File: src/rtl/reg_dump_pkg.sv
// -----------------------------------------------------------------------------
// reg_dump_pkg
//   Shared definitions for the register-file dump reader:
//   - default widths (XLEN, IDX_W, NUM_REGS)
//   - the dump FSM state encoding
//   - range_ok(): legality test applied to a start request
//   Optional build macro used by the files that import this package:
//   REG_DUMP_CHECKSUM_EN (appends an XOR checksum word to every dump).
// -----------------------------------------------------------------------------
package reg_dump_pkg;

  localparam int XLEN_DEF     = 32;
  localparam int IDX_W_DEF    = 5;
  localparam int NUM_REGS_DEF = 32;

  typedef enum logic [2:0] {
    IDLE  = 3'd0,
    FETCH = 3'd1,
    SEND  = 3'd2,
    CKSUM = 3'd3,
    DONE  = 3'd4
  } state_t;

  // A dump range is legal when it is non-empty in ascending order and the
  // last index names an existing register, so the index counter can never
  // wrap while it walks the range.
  function automatic logic range_ok(input int unsigned first,
                                    input int unsigned last,
                                    input int unsigned num_regs);
    return (first <= last) && (last < num_regs);
  endfunction

endpackage

File: src/rtl/reg_dump_reader_if.sv
// -----------------------------------------------------------------------------
// reg_dump_reader_if
//   Valid/ready stream carrying dumped register words.
//   Signals:
//     dump_valid  producer -> consumer  word valid
//     dump_ready  consumer -> producer  word accepted
//     dump_data   producer -> consumer  captured register value (or checksum)
//     dump_idx    producer -> consumer  register index of dump_data
//     dump_last   producer -> consumer  final word of the dump
//     dump_cksum  producer -> consumer  word is the checksum
//   Modports: master (the dump reader), slave (the consumer).
// -----------------------------------------------------------------------------
interface reg_dump_reader_if
  import reg_dump_pkg::*;
#(
  parameter int XLEN  = XLEN_DEF,
  parameter int IDX_W = IDX_W_DEF
);

  logic             dump_valid;
  logic             dump_ready;
  logic [XLEN-1:0]  dump_data;
  logic [IDX_W-1:0] dump_idx;
  logic             dump_last;
  logic             dump_cksum;

  modport master (
    output dump_valid,
    input  dump_ready,
    output dump_data,
    output dump_idx,
    output dump_last,
    output dump_cksum
  );

  modport slave (
    input  dump_valid,
    output dump_ready,
    input  dump_data,
    input  dump_idx,
    input  dump_last,
    input  dump_cksum
  );

endinterface

File: src/rtl/reg_dump_cksum.sv
// -----------------------------------------------------------------------------
// reg_dump_cksum
//   XOR accumulator for the dump checksum. Only instantiated when the reader
//   is built with REG_DUMP_CHECKSUM_EN.
//   Ports:
//     clk    rising-edge clock
//     reset  asynchronous active-high reset (accumulator -> 0)
//     clear  synchronous clear (new dump accepted); wins over en
//     en     fold din into the accumulator this cycle
//     din    word to accumulate
//     acc    running XOR of all words folded in since the last clear
// -----------------------------------------------------------------------------
module reg_dump_cksum
  import reg_dump_pkg::*;
#(
  parameter int XLEN = XLEN_DEF
) (
  input  logic            clk,
  input  logic            reset,
  input  logic            clear,
  input  logic            en,
  input  logic [XLEN-1:0] din,
  output logic [XLEN-1:0] acc
);

  always_ff @(posedge clk or posedge reset) begin
    if (reset) begin
      acc <= '0;
    end else if (clear) begin
      acc <= '0;
    end else if (en) begin
      acc <= acc ^ din;
    end
  end

endmodule

File: src/rtl/reg_dump.sv
// -----------------------------------------------------------------------------
// reg_dump_reader
//   Sweeps registers first_sel..last_sel of the register file through one
//   spare read port and streams each captured value out on a valid/ready
//   interface, tagged with its index.
//
//   Build option: REG_DUMP_CHECKSUM_EN
//     defined   : after the last register word, one extra word carries the
//                 XOR of every accepted data word (dump_cksum = 1,
//                 dump_last = 1, dump_idx = last_sel); the final register
//                 word then has dump_last = 0.
//     undefined : no checksum word, dump_cksum tied to 0.
//
//   Ports:
//     clk         rising-edge clock
//     reset       asynchronous active-high reset
//     start       one-cycle dump request, sampled only while idle
//     abort       synchronous cancel of the dump in progress (no done pulse)
//     first_sel   first register index, latched on an accepted start
//     last_sel    last register index (inclusive), latched on start
//     rd_sel      register-file read select
//     rd_data     combinational register-file read data for rd_sel
//     dump        reg_dump_reader_if.master output stream
//     busy        high from the cycle after start through the done cycle
//     done        one-cycle pulse after the final handshake
//     err         one-cycle pulse after a start with an illegal range
//
//   Timing: start at cycle 0, FETCH at cycle 1, first dump_valid at cycle 2;
//   best-case throughput is one word every two cycles.
// -----------------------------------------------------------------------------
module reg_dump_reader
  import reg_dump_pkg::*;
#(
  parameter int XLEN     = XLEN_DEF,
  parameter int IDX_W    = IDX_W_DEF,
  parameter int NUM_REGS = NUM_REGS_DEF
) (
  input  logic             clk,
  input  logic             reset,
  input  logic             start,
  input  logic             abort,
  input  logic [IDX_W-1:0] first_sel,
  input  logic [IDX_W-1:0] last_sel,
  output logic [IDX_W-1:0] rd_sel,
  input  logic [XLEN-1:0]  rd_data,
  reg_dump_reader_if.master dump,
  output logic             busy,
  output logic             done,
  output logic             err
);

`ifdef REG_DUMP_CHECKSUM_EN
  localparam state_t AFTER_LAST = CKSUM;
`else
  localparam state_t AFTER_LAST = DONE;
`endif

  // ---------------------------------------------------------------------------
  // State and datapath registers
  // ---------------------------------------------------------------------------
  state_t           state_q, state_d;
  logic [IDX_W-1:0] idx_q;       // register being fetched / sent
  logic [IDX_W-1:0] last_q;      // inclusive end of the latched range
  logic [XLEN-1:0]  data_q;      // snapshot taken in FETCH
  logic [IDX_W-1:0] didx_q;      // index of data_q
  logic             err_q;

  // FSM decode strobes
  logic start_ok;
  logic load_range;  // accepted start: latch range, set idx
  logic capture;     // FETCH: snapshot rd_data
  logic advance;     // handshake on a non-final word: idx += 1
  logic data_hs;     // a register word was accepted by the consumer
  logic at_last;

  assign start_ok = range_ok(32'(first_sel), 32'(last_sel), NUM_REGS);
  assign at_last  = (idx_q == last_q);

  // ---------------------------------------------------------------------------
  // FSM: state register
  // ---------------------------------------------------------------------------
  // NOTE: every clocked process uses non-blocking assignments so that all
  // registers update from the values they held before the edge.
  always_ff @(posedge clk or posedge reset) begin
    if (reset) begin
      state_q <= IDLE;
    end else begin
      state_q <= state_d;
    end
  end

  // ---------------------------------------------------------------------------
  // FSM: next state and control strobes
  // ---------------------------------------------------------------------------
  // NOTE: every signal driven here gets a default before the case statement;
  // a path that leaves one unassigned would infer a latch.
  always_comb begin
    state_d    = state_q;
    load_range = 1'b0;
    capture    = 1'b0;
    advance    = 1'b0;
    data_hs    = 1'b0;

    unique case (state_q)
      IDLE: begin
        if (start && start_ok) begin
          load_range = 1'b1;
          state_d    = FETCH;
        end
      end
      FETCH: begin
        capture = 1'b1;
        state_d = SEND;
      end
      SEND: begin
        if (dump.dump_ready) begin
          data_hs = 1'b1;
          if (at_last) begin
            state_d = AFTER_LAST;
          end else begin
            advance = 1'b1;
            state_d = FETCH;
          end
        end
      end
      CKSUM: begin
        if (dump.dump_ready) begin
          state_d = DONE;
        end
      end
      DONE: begin
        state_d = IDLE;
      end
      default: begin
        state_d = IDLE;
      end
    endcase

    // abort beats everything, including a handshake in the same cycle: the
    // pending word is dropped and not counted into the checksum.
    if (abort && (state_q != IDLE)) begin
      state_d = IDLE;
      capture = 1'b0;
      advance = 1'b0;
      data_hs = 1'b0;
    end
  end

  // ---------------------------------------------------------------------------
  // Datapath
  // ---------------------------------------------------------------------------
  always_ff @(posedge clk or posedge reset) begin
    if (reset) begin
      idx_q  <= '0;
      last_q <= '0;
      data_q <= '0;
      didx_q <= '0;
      err_q  <= 1'b0;
    end else begin
      // start is only looked at while idle; a request during a dump is
      // silently ignored rather than flagged.
      err_q <= start && (state_q == IDLE) && !start_ok;

      if (load_range) begin
        idx_q  <= first_sel;
        last_q <= last_sel;
      end else if (advance) begin
        idx_q <= idx_q + IDX_W'(1);
      end

      if (capture) begin
        data_q <= rd_data;
        didx_q <= idx_q;
      end
    end
  end

  // idx only changes on the edge into FETCH, so driving the read select
  // straight from it presents idx during FETCH and holds the last fetched
  // index everywhere else.
  assign rd_sel = idx_q;

  // ---------------------------------------------------------------------------
  // Outputs
  // ---------------------------------------------------------------------------
  assign busy = (state_q != IDLE);
  assign done = (state_q == DONE);
  assign err  = err_q;

  assign dump.dump_valid = (state_q == SEND) || (state_q == CKSUM);
  assign dump.dump_idx   = didx_q;

`ifdef REG_DUMP_CHECKSUM_EN
  logic [XLEN-1:0] cksum;

  reg_dump_cksum #(
    .XLEN (XLEN)
  ) u_cksum (
    .clk   (clk),
    .reset (reset),
    .clear (load_range),
    .en    (data_hs),
    .din   (data_q),
    .acc   (cksum)
  );

  // The checksum word is the only one flagged last; didx_q still holds
  // last_sel from the final register fetch.
  assign dump.dump_data  = (state_q == CKSUM) ? cksum : data_q;
  assign dump.dump_last  = (state_q == CKSUM);
  assign dump.dump_cksum = (state_q == CKSUM);
`else
  assign dump.dump_data  = data_q;
  assign dump.dump_last  = (state_q == SEND) && at_last;
  assign dump.dump_cksum = 1'b0;
`endif

endmodule

File: src/flat_wrapper.sv
// flat-port wrapper written by rule: the top's interface ports become plain ports
module reg_dump_reader_flat import reg_dump_pkg::*;
#(
  parameter int XLEN     = XLEN_DEF,
  parameter int IDX_W    = IDX_W_DEF,
  parameter int NUM_REGS = NUM_REGS_DEF
)
  (clk, reset, start, abort, first_sel, last_sel, rd_sel, rd_data, busy, done, err, dump_dump_valid, dump_dump_ready, dump_dump_data, dump_dump_idx, dump_dump_last, dump_dump_cksum);
  reg_dump_reader_if #(.XLEN(XLEN), .IDX_W(IDX_W)) dump_i ();
  input  logic clk;
  input  logic reset;
  input  logic start;
  input  logic abort;
  input  logic [IDX_W-1:0] first_sel;
  input  logic [IDX_W-1:0] last_sel;
  output logic [IDX_W-1:0] rd_sel;
  input  logic [XLEN-1:0] rd_data;
  output logic busy;
  output logic done;
  output logic err;
  output wire logic [$bits(dump_i.dump_valid)-1:0] dump_dump_valid;
  input wire logic [$bits(dump_i.dump_ready)-1:0] dump_dump_ready;
  output wire logic [$bits(dump_i.dump_data)-1:0] dump_dump_data;
  output wire logic [$bits(dump_i.dump_idx)-1:0] dump_dump_idx;
  output wire logic [$bits(dump_i.dump_last)-1:0] dump_dump_last;
  output wire logic [$bits(dump_i.dump_cksum)-1:0] dump_dump_cksum;
  assign dump_dump_valid = dump_i.dump_valid;
  assign dump_i.dump_ready = dump_dump_ready;
  assign dump_dump_data = dump_i.dump_data;
  assign dump_dump_idx = dump_i.dump_idx;
  assign dump_dump_last = dump_i.dump_last;
  assign dump_dump_cksum = dump_i.dump_cksum;
  reg_dump_reader #(.XLEN(XLEN), .IDX_W(IDX_W), .NUM_REGS(NUM_REGS)) u_core (.clk(clk), .reset(reset), .start(start), .abort(abort), .first_sel(first_sel), .last_sel(last_sel), .rd_sel(rd_sel), .rd_data(rd_data), .dump(dump_i), .busy(busy), .done(done), .err(err));
endmodule
File: config.mk
export PLATFORM = asap7
export DESIGN_NAME = reg_dump_reader_flat
export DESIGN_NICKNAME = d
export VERILOG_FILES = /design/src/rtl/reg_dump_pkg.sv /design/src/rtl/reg_dump_reader_if.sv /design/src/rtl/reg_dump_cksum.sv /design/src/rtl/reg_dump.sv /design/src/flat_wrapper.sv
export SDC_FILE = /design/constraint.sdc
export NUM_CORES = 1
export LEC_CHECK = 0
export ABC_AREA = 1
export BUFFER_PORTS_ARGS = -buffer_cell BUFx2_ASAP7_75t_R
export CAP_MARGIN = 0
export CORE_ASPECT_RATIO = 1.5
export CORE_UTILIZATION = 53
export CORNER = BC
export DETAILED_ROUTE_END_ITERATION = 10
export GPL_ROUTABILITY_DRIVEN = 0
export GPL_TIMING_DRIVEN = 0
export PLACE_DENSITY_LB_ADDON = 0.2
export SYNTH_ARGS = -nofsm -noshare
export SYNTH_HDL_FRONTEND = slang
export SYNTH_HIERARCHICAL = 1
export SYNTH_MINIMUM_KEEP_SIZE = 0
export SYNTH_SLANG_ARGS = --single-unit
File: constraint.sdc
# times in ps, capacitances in fF
create_clock -name clk -period 300 [get_ports clk]
set_input_delay 60 -clock clk [delete_from_list [all_inputs] [get_ports clk]]
set_output_delay 60 -clock clk [all_outputs]
set_load 3 [all_outputs]
# Word level (Yosys, flattened, before mapping)
# Index checks and enable logic that the tools add are counted.
[classes]
add_sub_neg = 1
n_mul = 0
div_mod_pow = 0
order_cmp = 1
eq_ne = 8
n_shift = 0
n_mux = 16
n_bitwise = 0
reduce_logical = 11
[ops]
columns = ["operator", "count"]
rows = [
  ["$mux W3", 5],
  ["$pmux W3 S4", 1],
  ["$mux W5", 2],
  ["$mux W1", 8],
  ["$eq A3 B2 Y1 const B", 2],
  ["$ne A3 B2 Y1 const B", 2],
  ["$add A5 B1 Y5 const B", 1],
  ["$eq A5 B5 Y1", 1],
  ["$le A5 B5 Y1", 1],
  ["$logic_and A1 B1 Y1", 5],
  ["$eq A3 B1 Y1 const B", 1],
  ["$eq A3 B3 Y1 const B", 1],
  ["$logic_not A3 Y1", 1],
  ["$ne A3 B1 Y1 const B", 1],
  ["$reduce_and A3 Y1", 1],
  ["$reduce_bool A3 Y1", 1],
  ["$reduce_bool A2 Y1", 1],
  ["$logic_not A1 Y1", 1],
  ["$logic_or A1 B1 Y1", 1],
]
[word_totals]
regBits = 51
latch_bits = 0
ramBits = 0
rom_bits = 0
inputBits = 47
output_inout_bits = 48
n_memories = 0

# Depth between registers and ports, before layout
# Gate-level depths: netlist of run 1.
[logic_depth]
word_depth = 7
ltp_mapped = 9
ltp_nobuf = 9

# Worst setup path before layout of run 1
# No wires, ideal clock.
[synth_timing]
kind = "reg2out"
from = "reg u_core.idx_q[1] (netlist: u_core/rd_sel[1])"
to = "out dump_dump_last"
t_arrival_ps = 129.2
setup_slack_ps = 110.8
path_stages_with_launch = 5
path_cell_list = "DFFASRHQNx1 > XOR2x2 > NOR2x1 > AND2x2 > AND3x1"
[synth_between]
elab_chain_cells = 2
[synth_rtl]
columns = ["item", "line", "source"]
rows = [
  ["start, declared", "reg_dump.sv:62", "logic [IDX_W-1:0] idx_q;"],
  ["start signal, assigned", "reg_dump.sv:165", "idx_q <= first_sel;"],
  ["start signal, assigned", "reg_dump.sv:168", "idx_q <= idx_q + IDX_W'(1);"],
  ["$eq A5 B5 Y1", "reg_dump.sv:77", "assign at_last = (idx_q == last_q);"],
  ["$logic_and A1 B1 Y1", "reg_dump.sv:214", "assign dump.dump_last = (state_q == SEND) && at_last;"],
  ["end, declared", "flat_wrapper.sv:25", "output wire logic [$bits(dump_i.dump_last)-1:0] dump_dump_last;"],
]
# No other way between the ends.

# Worst setup path after layout of run 1
[layout_timing]
from = "reg u_core.idx_q[2] (netlist: u_core/rd_sel[2])"
to = "out dump_dump_last"
# Same word-level chain as after synthesis.

==> impl_metrics.env, run 1 <==
export IMPL_status="finished, final reports clean"
export IMPL_setup_viol_count_final=0
export IMPL_cp_data_arrival_time_ps=196
export IMPL_cts_hold_buf=0
export IMPL_async_flop_share_pct=100.0
export IMPL_synth_area_um2=40.65
export IMPL_fmax_mhz=3913
export IMPL_vias_per_cell=5.462
export IMPL_dp_cells=516
export IMPL_first_iter_violations=38
export IMPL_cts_sinks=51
export IMPL_avgSynthCellArea_um2=0.1387
export IMPL_start_kind="flip-flop"
export IMPL_dp_slack_ps=92.44
export IMPL_crit_type="reg2out"
export IMPL_synth_cell_types=28
export IMPL_wl_m2_um=256
export IMPL_fin_setup_tns_ps=0
export IMPL_start_util_pct=54.57
export IMPL_fin_crit_ps=255.6
export IMPL_routed_wl_m3_um=410
export IMPL_ys_seq_area_share_pct=47.56
export IMPL_grt_pass1_wl_mm=1.281
export IMPL_min_path_type="in2reg"
export IMPL_p_per_area_nw_per_um2=26420
export IMPL_nNetsFinal=492
export IMPL_floorplan_rows=39
export IMPL_clockRootBuffer="BUFx2"
export IMPL_wl_m4_um=61
export IMPL_slew_viol_final=0
export IMPL_rsz0062_at_grt="no"
export IMPL_synth_top_area_share_pct=47.56
export IMPL_postLayoutCoreUtil_pct=71.42
export IMPL_htree_num_levels=2
export IMPL_drive_above_1_share_pct=38.34
export IMPL_worst_slew_pin_transition_ps=91.94
export IMPL_ant_nets=0
export IMPL_yosys_area_top_type="DFFASRHQNx1"
export IMPL_yosysMostFrequentCell="INVx1"
export IMPL_whs_ps=28.80
export IMPL_critPathCaptureType="output port"
export IMPL_grt_max_degree=23
export IMPL_fp_dieW_um=9.150
export IMPL_crit_fanout=4
export IMPL_port_buffers=93
export IMPL_period_share_pct=85.19
export IMPL_grt_use_total_pct=8.516
export IMPL_totalWireLength_um=786
export IMPL_cp_data_required_time_ps=240
export IMPL_dr_pass1_iters=3
export IMPL_clk_latency_ps=42
export IMPL_die_area_um2=116.4
export IMPL_synthFlopType="DFFASRHQNx1"
export IMPL_setup_slack_ps=44.44
export IMPL_final_cells=524
export IMPL_cts_inserted_buffers=5
export IMPL_ir_drop_mv=5.987
export IMPL_relSlewSlack_pct=71.27
export IMPL_wl_per_cell_um=1.500
export IMPL_synthTopCellsByCount="INVx1, DFFASRHQNx1, NAND2x1"
export IMPL_clk_pin_slew_ps=33
export IMPL_cts_setup_buffers=0
export IMPL_vias=2862
export IMPL_finalHoldViolations=0
export IMPL_maxCapViolCount=0
export IMPL_gr_total_overflow=0
export IMPL_first_global_vias=2825
export IMPL_slowest_delay_ps=59
export IMPL_placed_area_um2=52.42
export IMPL_p_leak_nw=26.58
export IMPL_worst_path_max_delay_cell="DFFASRHQNx1"
export IMPL_n_antenna_cell=0
export IMPL_synth_area_leaders="DFFASRHQNx1, NAND2x1, OA21x2"
export IMPL_fp_dieH_um=12.73
export IMPL_dp_hpwl_um=644.4
export IMPL_core_area_um2=74.49
export IMPL_syn_to_final_growth_pct=30.88
export IMPL_cts_max_path_buffers=2
export IMPL_drcViolationCount=0
export IMPL_cts_repair_resized=0
export IMPL_synth_yosys_warnings=33
export IMPL_num_io_pins=95
export IMPL_total_power_mw=1.406
export IMPL_synth_cells=293
export IMPL_cp_cell_sequence="XOR2x2 > NOR3x1 > AND2x2 > AND3x1 > BUFx2"
export IMPL_top_layer="M5"
export IMPL_synth_seq_cells=51
export IMPL_finalInstanceArea_um2=53.20
export IMPL_finClkSkew_ps=4.288
export IMPL_cts_tree="built"
[worst paths after layout]
path	end	depth (start not counted)	startpoint	slack (ps)
hold reg to reg	u_core/dump.dump_data[14]	2	u_core/dump.dump_data[14]	49
setup reg to reg	u_core/dump.dump_data[17]	6	u_core/state_q[1]	106
setup / recovery	dump_dump_last	5	u_core/rd_sel[2]	44
hold / removal	u_core/dump.dump_data[5]	2	rd_data[5]	29
max in group asynchronous	u_core/dump.dump_data[2]	3	reset	212
min in group asynchronous	u_core/last_q[2]	2	reset	33
[cell type report]
type                       instances  area (um^2)
clock buffer                       8       0.7873
fill                             441        21.29
inverter                          65        2.872
tap                               78        2.274
multi-input combinational        163        17.19
sequential                        51        19.33
buffer                            12        1.166
tie                               52        2.274
timing repair buffer              95        7.305
[flip-flops by register name, summed over array words and instances, names as in the netlist]
signal	count
u_core/dump.dump_idx	5
u_core/rd_sel	5
u_core/state_q	3
u_core/err	1
u_core/dump.dump_data	32
u_core/last_q	5
[report_power, final]
part           switching, mW  internal [mW]
Sequential            0.0911          0.421
Clock                 0.0778         0.0570
Combinational          0.389          0.370
[metal layers]
metal | GRT usage [%] | up-vias
M1 | - | 1132
M2 | 16.20 | 1516
M3 | 18.19 | 158
M4 | 2.682 | 56
M5 | 4.659 | 0
M6 | 0 | 0
M7 | 0 | -
[cell usage in the layout, fill, tap and decap left out]
cell type      n
BUFx6f         2
INVx1         63
BUFx2        105
OR4x1          1
INVx2          2
BUFx8          2
TIEHIx1       51
OAI22x1        1
TIELOx1        1
XOR2x1         1
BUFx12f        2
AO21x1         5
NAND2x1       46
NOR3x1         2
AND2x4         2
NAND2x2        4
BUFx4f         3
AND3x1         6
XOR2x2         7
AND3x4         1
XNOR2x2        1
AOI21x1        9
NOR2x1        22
DFFASRHQNx1   51
OAI21x1        9
AND2x2         1
OA21x2        38
AOI22x1        1
BUFx3          1
NAND3x1        6
[worst max-delay path: cells and delay by family, from the launching register on]
family                    cells  cell delay [ps]
DFF                           1               59
buffers and inverters         1               17
xor gates and xnor gates      1               28
and+or+nand+nor               3               48
[kinds of logic after synthesis]
family          after synthesis  synth area share (%)
simple gates                 91                 22.20
buf+inv                      77                 9.935
compound gates               63                 16.50
flops                        51                 47.56
xor+xnor                      9                 3.587
other cells                   2                0.2152
Note: power is estimated with default switching activity, not from simulation.
==> run 2, diff against run 1 <==
SLEW_MARGIN = 20   (was not set)
SYNTH_HIERARCHICAL = not set   (was 1)
SYNTH_MINIMUM_KEEP_SIZE = not set   (was 0)
==> run 2 against run 1 <==
Compared with the run above: sequential power about the same; global-route usage about the same; synthesized cell count increased by 0.68%; critical endpoint unchanged; final cell count unchanged; maximum frequency decreased by 0.92%; routed wire length decreased by 0.64%; critical path depth decreased by 1; worst setup slack got worse by 2.4 ps.
==> impl_metrics.env, run 2 <==
export IMPL_maxCapViolCount=0
export IMPL_wl_per_cell_um=1.490
export IMPL_total_power_mw=1.433
export IMPL_multi_input_area_um2=17.10
export IMPL_largest_reg_flops=32
export IMPL_grt_use_total_pct=8.506
export IMPL_cts_sinks=51
export IMPL_start_util_pct=54.43
export IMPL_fin_setup_tns_ps=0
export IMPL_fp_dieW_um=9.141
export IMPL_layout_common_cells="BUFx2, INVx1, DFFASRHQNx1, TIEHIx1, NAND2x1"
export IMPL_gr_total_overflow=0
export IMPL_p_per_area_nw_per_um2=27260
export IMPL_clockRootBuffer="BUFx2"
export IMPL_grt_pass1_wl_mm=1.274
export IMPL_critPathCaptureType="output port"
export IMPL_synth_area_leaders="DFFASRHQNx1, NAND2x1, OA21x2"
export IMPL_status="finished, final reports clean"
export IMPL_synth_yosys_warnings=1
export IMPL_fin_crit_ps=257.9
export IMPL_finClkSkew_ps=4.363
export IMPL_dr_pass1_iters=4
export IMPL_finalHoldViolations=0
export IMPL_relSlewSlack_pct=48.46
export IMPL_synthFlopType="DFFASRHQNx1"
export IMPL_die_area_um2=116.2
export IMPL_crit_fanout=5
export IMPL_synth_top_area_share_pct=47.68
export IMPL_yosys_area_top_type="DFFASRHQNx1"
export IMPL_cp_data_arrival_time_ps=198
export IMPL_htree_num_levels=2
export IMPL_cts_setup_buffers=0
export IMPL_cp_data_required_time_ps=240
export IMPL_cts_repair_resized=0
export IMPL_cts_hold_buf=0
export IMPL_dp_hpwl_um=642.5
export IMPL_grt_max_degree=52
export IMPL_grt_busiest_layer="M3"
export IMPL_async_flop_share_pct=100.0
export IMPL_min_path_type="in2reg"
export IMPL_synth_cells=295
export IMPL_nNetsFinal=492
export IMPL_crit_type="reg2out"
export IMPL_period_share_pct=85.98
export IMPL_drcViolationCount=0
export IMPL_fp_dieH_um=12.71
export IMPL_cts_tree="built"
export IMPL_worst_slew_pin_transition_ps=164.9
export IMPL_start_kind="flip-flop"
export IMPL_core_area_um2=74.49
export IMPL_num_io_pins=95
export IMPL_first_global_vias=2798
export IMPL_synth_area_um2=40.55
export IMPL_first_iter_violations=21
export IMPL_ant_nets=0
export IMPL_clk_pin_slew_ps=32
export IMPL_slew_viol_final=0
export IMPL_port_buffers=93
export IMPL_synth_cell_types=29
export IMPL_m3_usage_pct=18.64
export IMPL_use_m2_pct=16.09
export IMPL_setup_viol_count_final=0
export IMPL_vias_per_cell=5.401
export IMPL_n_antenna_cell=0
export IMPL_clk_latency_ps=42
export IMPL_avgSynthCellArea_um2=0.1374
export IMPL_fillers=462
export IMPL_ys_seq_area_share_pct=47.68
export IMPL_layout_commonest_cell="BUFx2"
export IMPL_vias=2830
export IMPL_cts_max_path_buffers=2
export IMPL_seq_area_um2=19.33
export IMPL_use_m4_pct=2.338
export IMPL_ir_drop_mv=5.405
export IMPL_cts_inserted_buffers=5
export IMPL_p_leak_nw=25.95
export IMPL_fmax_mhz=3877
export IMPL_yosysMostFrequentCell="INVx1"
export IMPL_rsz0062_at_grt="no"
export IMPL_floorplan_rows=39
export IMPL_totalWireLength_um=781
export IMPL_synthTopCellsByCount="INVx1, DFFASRHQNx1, NAND2x1"
export IMPL_drive_above_1_share_pct=38.57
export IMPL_syn_to_final_growth_pct=29.59
export IMPL_synth_seq_cells=51
==> run 2: cell types whose count changed in the layout (fill, tap and decap cells not counted), moves of 3 or more <==
| cell | delta |
|---|---|
| BUFx2 | +4 |
| NAND2x1 | -6 |
| OA21x2 | -6 |
| AO21x2 | +5 |
| AOI21x1 | -3 |
| BUFx4f | -3 |
| NOR2x1 | +13 |
==> run 2: cells by family (layout without fill, tap and decap cells) <==
family | count (synthesis) | after routing | share of synthesized area, %
AOI/OAI and AO/OA | 59 | 59 | 15.43
xor gates and xnor gates | 9 | 9 | 3.560
buffers and inverters | 78 | 179 | 9.924
DFF | 51 | 51 | 47.68
other | 2 | 52 | 0.2157
and+or+nand+nor | 96 | 96 | 23.19
==> run 2: stage by stage <==
step	hold slack (ps)	util (%)	std cells	instance area (um^2)	worst slack (ps)
global placement	47.70	69.52	516	51.79	79.22
CTS	27.44	70.54	524	52.55	41.14
floorplan	46.91	-	345	42.73	104.7
detailed placement	47.86	69.54	516	51.80	76.08
global route	24.89	70.54	524	52.55	33.48
finish	29.61	70.54	524	52.55	42.06
==> run 2: final cells by class <==
cell class	count	share of cell area, %
Buffer	13	2.137
Clock buffer	8	1.415
Inverter	65	5.549
Multi-Input combinational cell	164	32.55
Sequential cell	51	36.79
Tap cell	78	4.329
Tie cell	52	4.329
Timing Repair Buffer	93	12.90
==> run 2: worst max-delay path, cell delays in order, from the launching register on <==
cell and delay [ps]:
DFFASRHQNx1 63, XOR2x2 29, NOR3x1 14, AND4x1 28, BUFx2 19
==> run 2: metal layers <==
layer | up-vias | wire [um]
M3 | 161 | 417
M6 | 2 | 0
M5 | 4 | 55
M4 | 58 | 50
M1 | 1129 | -
M2 | 1476 | 257
M7 | - | 0
==> run 2: worst paths after layout <==
check / cells after the start / start / slack (ps) / to
setup / recovery: 4 / u_core.rd_sel[1] / 42 / dump_dump_last
hold / removal: 2 / rd_data[8] / 30 / u_core.dump.dump_data[8]
setup reg to reg: 6 / u_core.state_q[2] / 96 / u_core.dump.dump_data[1]
hold reg to reg: 2 / u_core.dump.dump_data[11] / 49 / u_core.dump.dump_data[11]
max in group asynchronous: 2 / reset / 215 / u_core.dump.dump_data[24]
min in group asynchronous: 2 / reset / 52 / u_core.dump.dump_data[30]
==> run 2: where the power goes <==
| group | internal [mW] | switching [mW] | leakage (nW) |
|---|---|---|---|
| registers | 0.421 | 0.0884 | 6.08 |
| clock network | 0.0538 | 0.0770 | 0.533 |
| logic | 0.383 | 0.409 | 19.3 |
| total | 0.858 | 0.575 | 26.0 |
==> run 3, diff against run 2 <==
CORE_ASPECT_RATIO = 0.7   (was 1.5)
SETUP_SLACK_MARGIN = 2.0   (was not set)
==> run 3 against run 2 <==
Compared with the run above: hold slack got worse by 0.34 ps; sequential power about the same; global-route usage decreased by 0.28 points; critical path depth unchanged; utilization decreased by 0.076 points; power decreased by 1.5%; largest power group unchanged.
==> impl_metrics.env, run 3 (same netlist as run 2, synthesis figures left out) <==
export IMPL_status="finished, final reports clean"
export IMPL_cts_hold_buf=0
export IMPL_p_int_mw=0.8333
export IMPL_total_power_mw=1.411
export IMPL_fmax_mhz=3934
export IMPL_cp_data_required_time_ps=240
export IMPL_first_global_vias=2749
export IMPL_start_util_pct=55.42
export IMPL_grt_pass1_wl_mm=1.231
export IMPL_wl_m4_um=122
export IMPL_slew_viol_final=0
export IMPL_nNetsFinal=492
export IMPL_die_area_um2=116.0
export IMPL_finClkSkew_ps=4.204
export IMPL_ir_drop_mv=9.046
export IMPL_routed_wl_m3_um=333
export IMPL_relSlewSlack_pct=49.47
export IMPL_fp_dieW_um=12.45
export IMPL_core_area_um2=73.16
export IMPL_grt_max_degree=52
export IMPL_dp_slack_ps=80.84
export IMPL_floorplan_rows=26
export IMPL_cts_inserted_buffers=5
export IMPL_min_path_type="in2reg"
export IMPL_fin_setup_tns_ps=0
export IMPL_setup_viol_count_final=0
export IMPL_drcViolationCount=0
export IMPL_p_comb_share_pct=56.3
export IMPL_vias_per_cell=5.757
export IMPL_rr_worst_depth=6
export IMPL_n_antenna_cell=0
export IMPL_fp_dieH_um=9.318
export IMPL_switching_share_pct=40.96
export IMPL_clk_pin_slew_ps=32
export IMPL_dr_pass1_iters=4
export IMPL_rsz0062_at_grt="no"
export IMPL_first_iter_violations=63
export IMPL_switching_power_mw=0.5782
export IMPL_critPathCaptureType="output port"
export IMPL_fillers=395
export IMPL_slowest_delay_ps=62
export IMPL_placed_area_um2=51.04
export IMPL_finalInstanceArea_um2=51.55
export IMPL_layout_common_cells="BUFx2, INVx1, DFFASRHQNx1, TIEHIx1, NAND2x1"
export IMPL_totalWireLength_um=767
export IMPL_worst_slew_pin_transition_ps=161.7
export IMPL_p_leak_nw=25.73
export IMPL_ant_nets=0
export IMPL_layout_commonest_cell="BUFx2"
export IMPL_setup_slack_ps=45.81
export IMPL_wl_m2_um=271
export IMPL_vias=2861
export IMPL_clkPwrFrac_pct=7.5
export IMPL_drive_above_1_share_pct=38.43
export IMPL_worst_path_max_delay_cell="DFFASRHQNx1"
export IMPL_port_buffers=93
export IMPL_start_kind="flip-flop"
export IMPL_gr_total_overflow=0
export IMPL_finalHoldViolations=0
export IMPL_crit_fanout=5
export IMPL_fin_crit_ps=254.2
export IMPL_syn_to_final_growth_pct=27.15
export IMPL_cts_tree="built"
export IMPL_cts_setup_buffers=0
export IMPL_cts_max_path_buffers=2
export IMPL_num_io_pins=95
export IMPL_htree_num_levels=2
export IMPL_seqPwrFrac_pct=36.2
export IMPL_whs_ps=29.27
export IMPL_largest_reg_flops=32
export IMPL_cts_sinks=51
export IMPL_period_share_pct=84.73
export IMPL_grt_use_total_pct=8.229
export IMPL_dp_hpwl_um=619.9
export IMPL_holdPathStages=2
export IMPL_cts_repair_resized=0
export IMPL_clk_latency_ps=41
export IMPL_wl_per_cell_um=1.543
export IMPL_crit_type="reg2out"
export IMPL_clockRootBuffer="BUFx2"
export IMPL_cp_cell_sequence="XOR2x2 > NOR3x1 > AND4x1 > BUFx2"
export IMPL_p_per_area_nw_per_um2=27380
export IMPL_cp_data_arrival_time_ps=194
export IMPL_maxCapViolCount=0
## run 3: cell count changes in the layout (fill, tap and decap cells not counted), sizes merged
cell  delta
BUF      -2
INV      +1
## run 3: metal layers
layer	share of wire, %	up-vias	GRT usage (%)
M7	0	-	0
M6	0	0	0
M5	5.2	0	3.076
M4	16	51	4.514
M3	43	200	14.37
M2	35	1482	18.98
M1	-	1128	-
## run 3: path summary, 6_finish.rpt
check / end / start / slack, ps
worst max register to register: u_core.dump.dump_data[1] / u_core.state_q[2] / 100
worst min-delay path: u_core.dump.dump_data[2] / rd_data[2] / 29
worst min register to register: u_core.dump.dump_data[16] / u_core.dump.dump_data[16] / 49
min in group asynchronous: u_core.dump.dump_data[13] / reset / 51
max in group asynchronous: u_core.rd_sel[1] / reset / 213
worst max-delay path: dump_dump_last / u_core.rd_sel[1] / 46
## run 3: stage by stage
step	util, %	std cells
floorplan	-	345
global placement	69.75	490
detailed placement	69.77	490
CTS	70.47	497
global route	70.47	497
finish	70.47	497
## run 3: critical path, delay by kind of cell, from the launching register on
family        cells  cell delay [ps]
simple gates      2               43
buf+inv           1               20
flops             1               62
xor+xnor          1               29
## run 3: area by class of cell
type	count	area (um^2)	area share, %
Tie cell	52	2.274	4.412
Sequential cell	51	19.33	37.50
Buffer	13	1.123	2.178
Multi-Input combinational cell	164	17.10	33.17
Timing Repair Buffer	93	6.780	13.15
Inverter	65	2.916	5.656
Clock buffer	6	0.4374	0.8484
Tap cell	52	1.516	2.941
Clock inverter	1	0.07290	0.1414
## run 3: power by group through the flow
| stage | sequential (mW) | clock, mW | combinational, mW |
|---|---|---|---|
| finish | 0.511 | 0.106 | 0.794 |
| global route | 0.518 | 0.114 | 0.828 |
| CTS | 0.511 | 0.107 | 0.799 |
| detailed placement | 0.519 | 0 | 0.797 |
| global placement | 0.518 | 0 | 0.787 |
| floorplan | 0.509 | 0 | 0.624 |
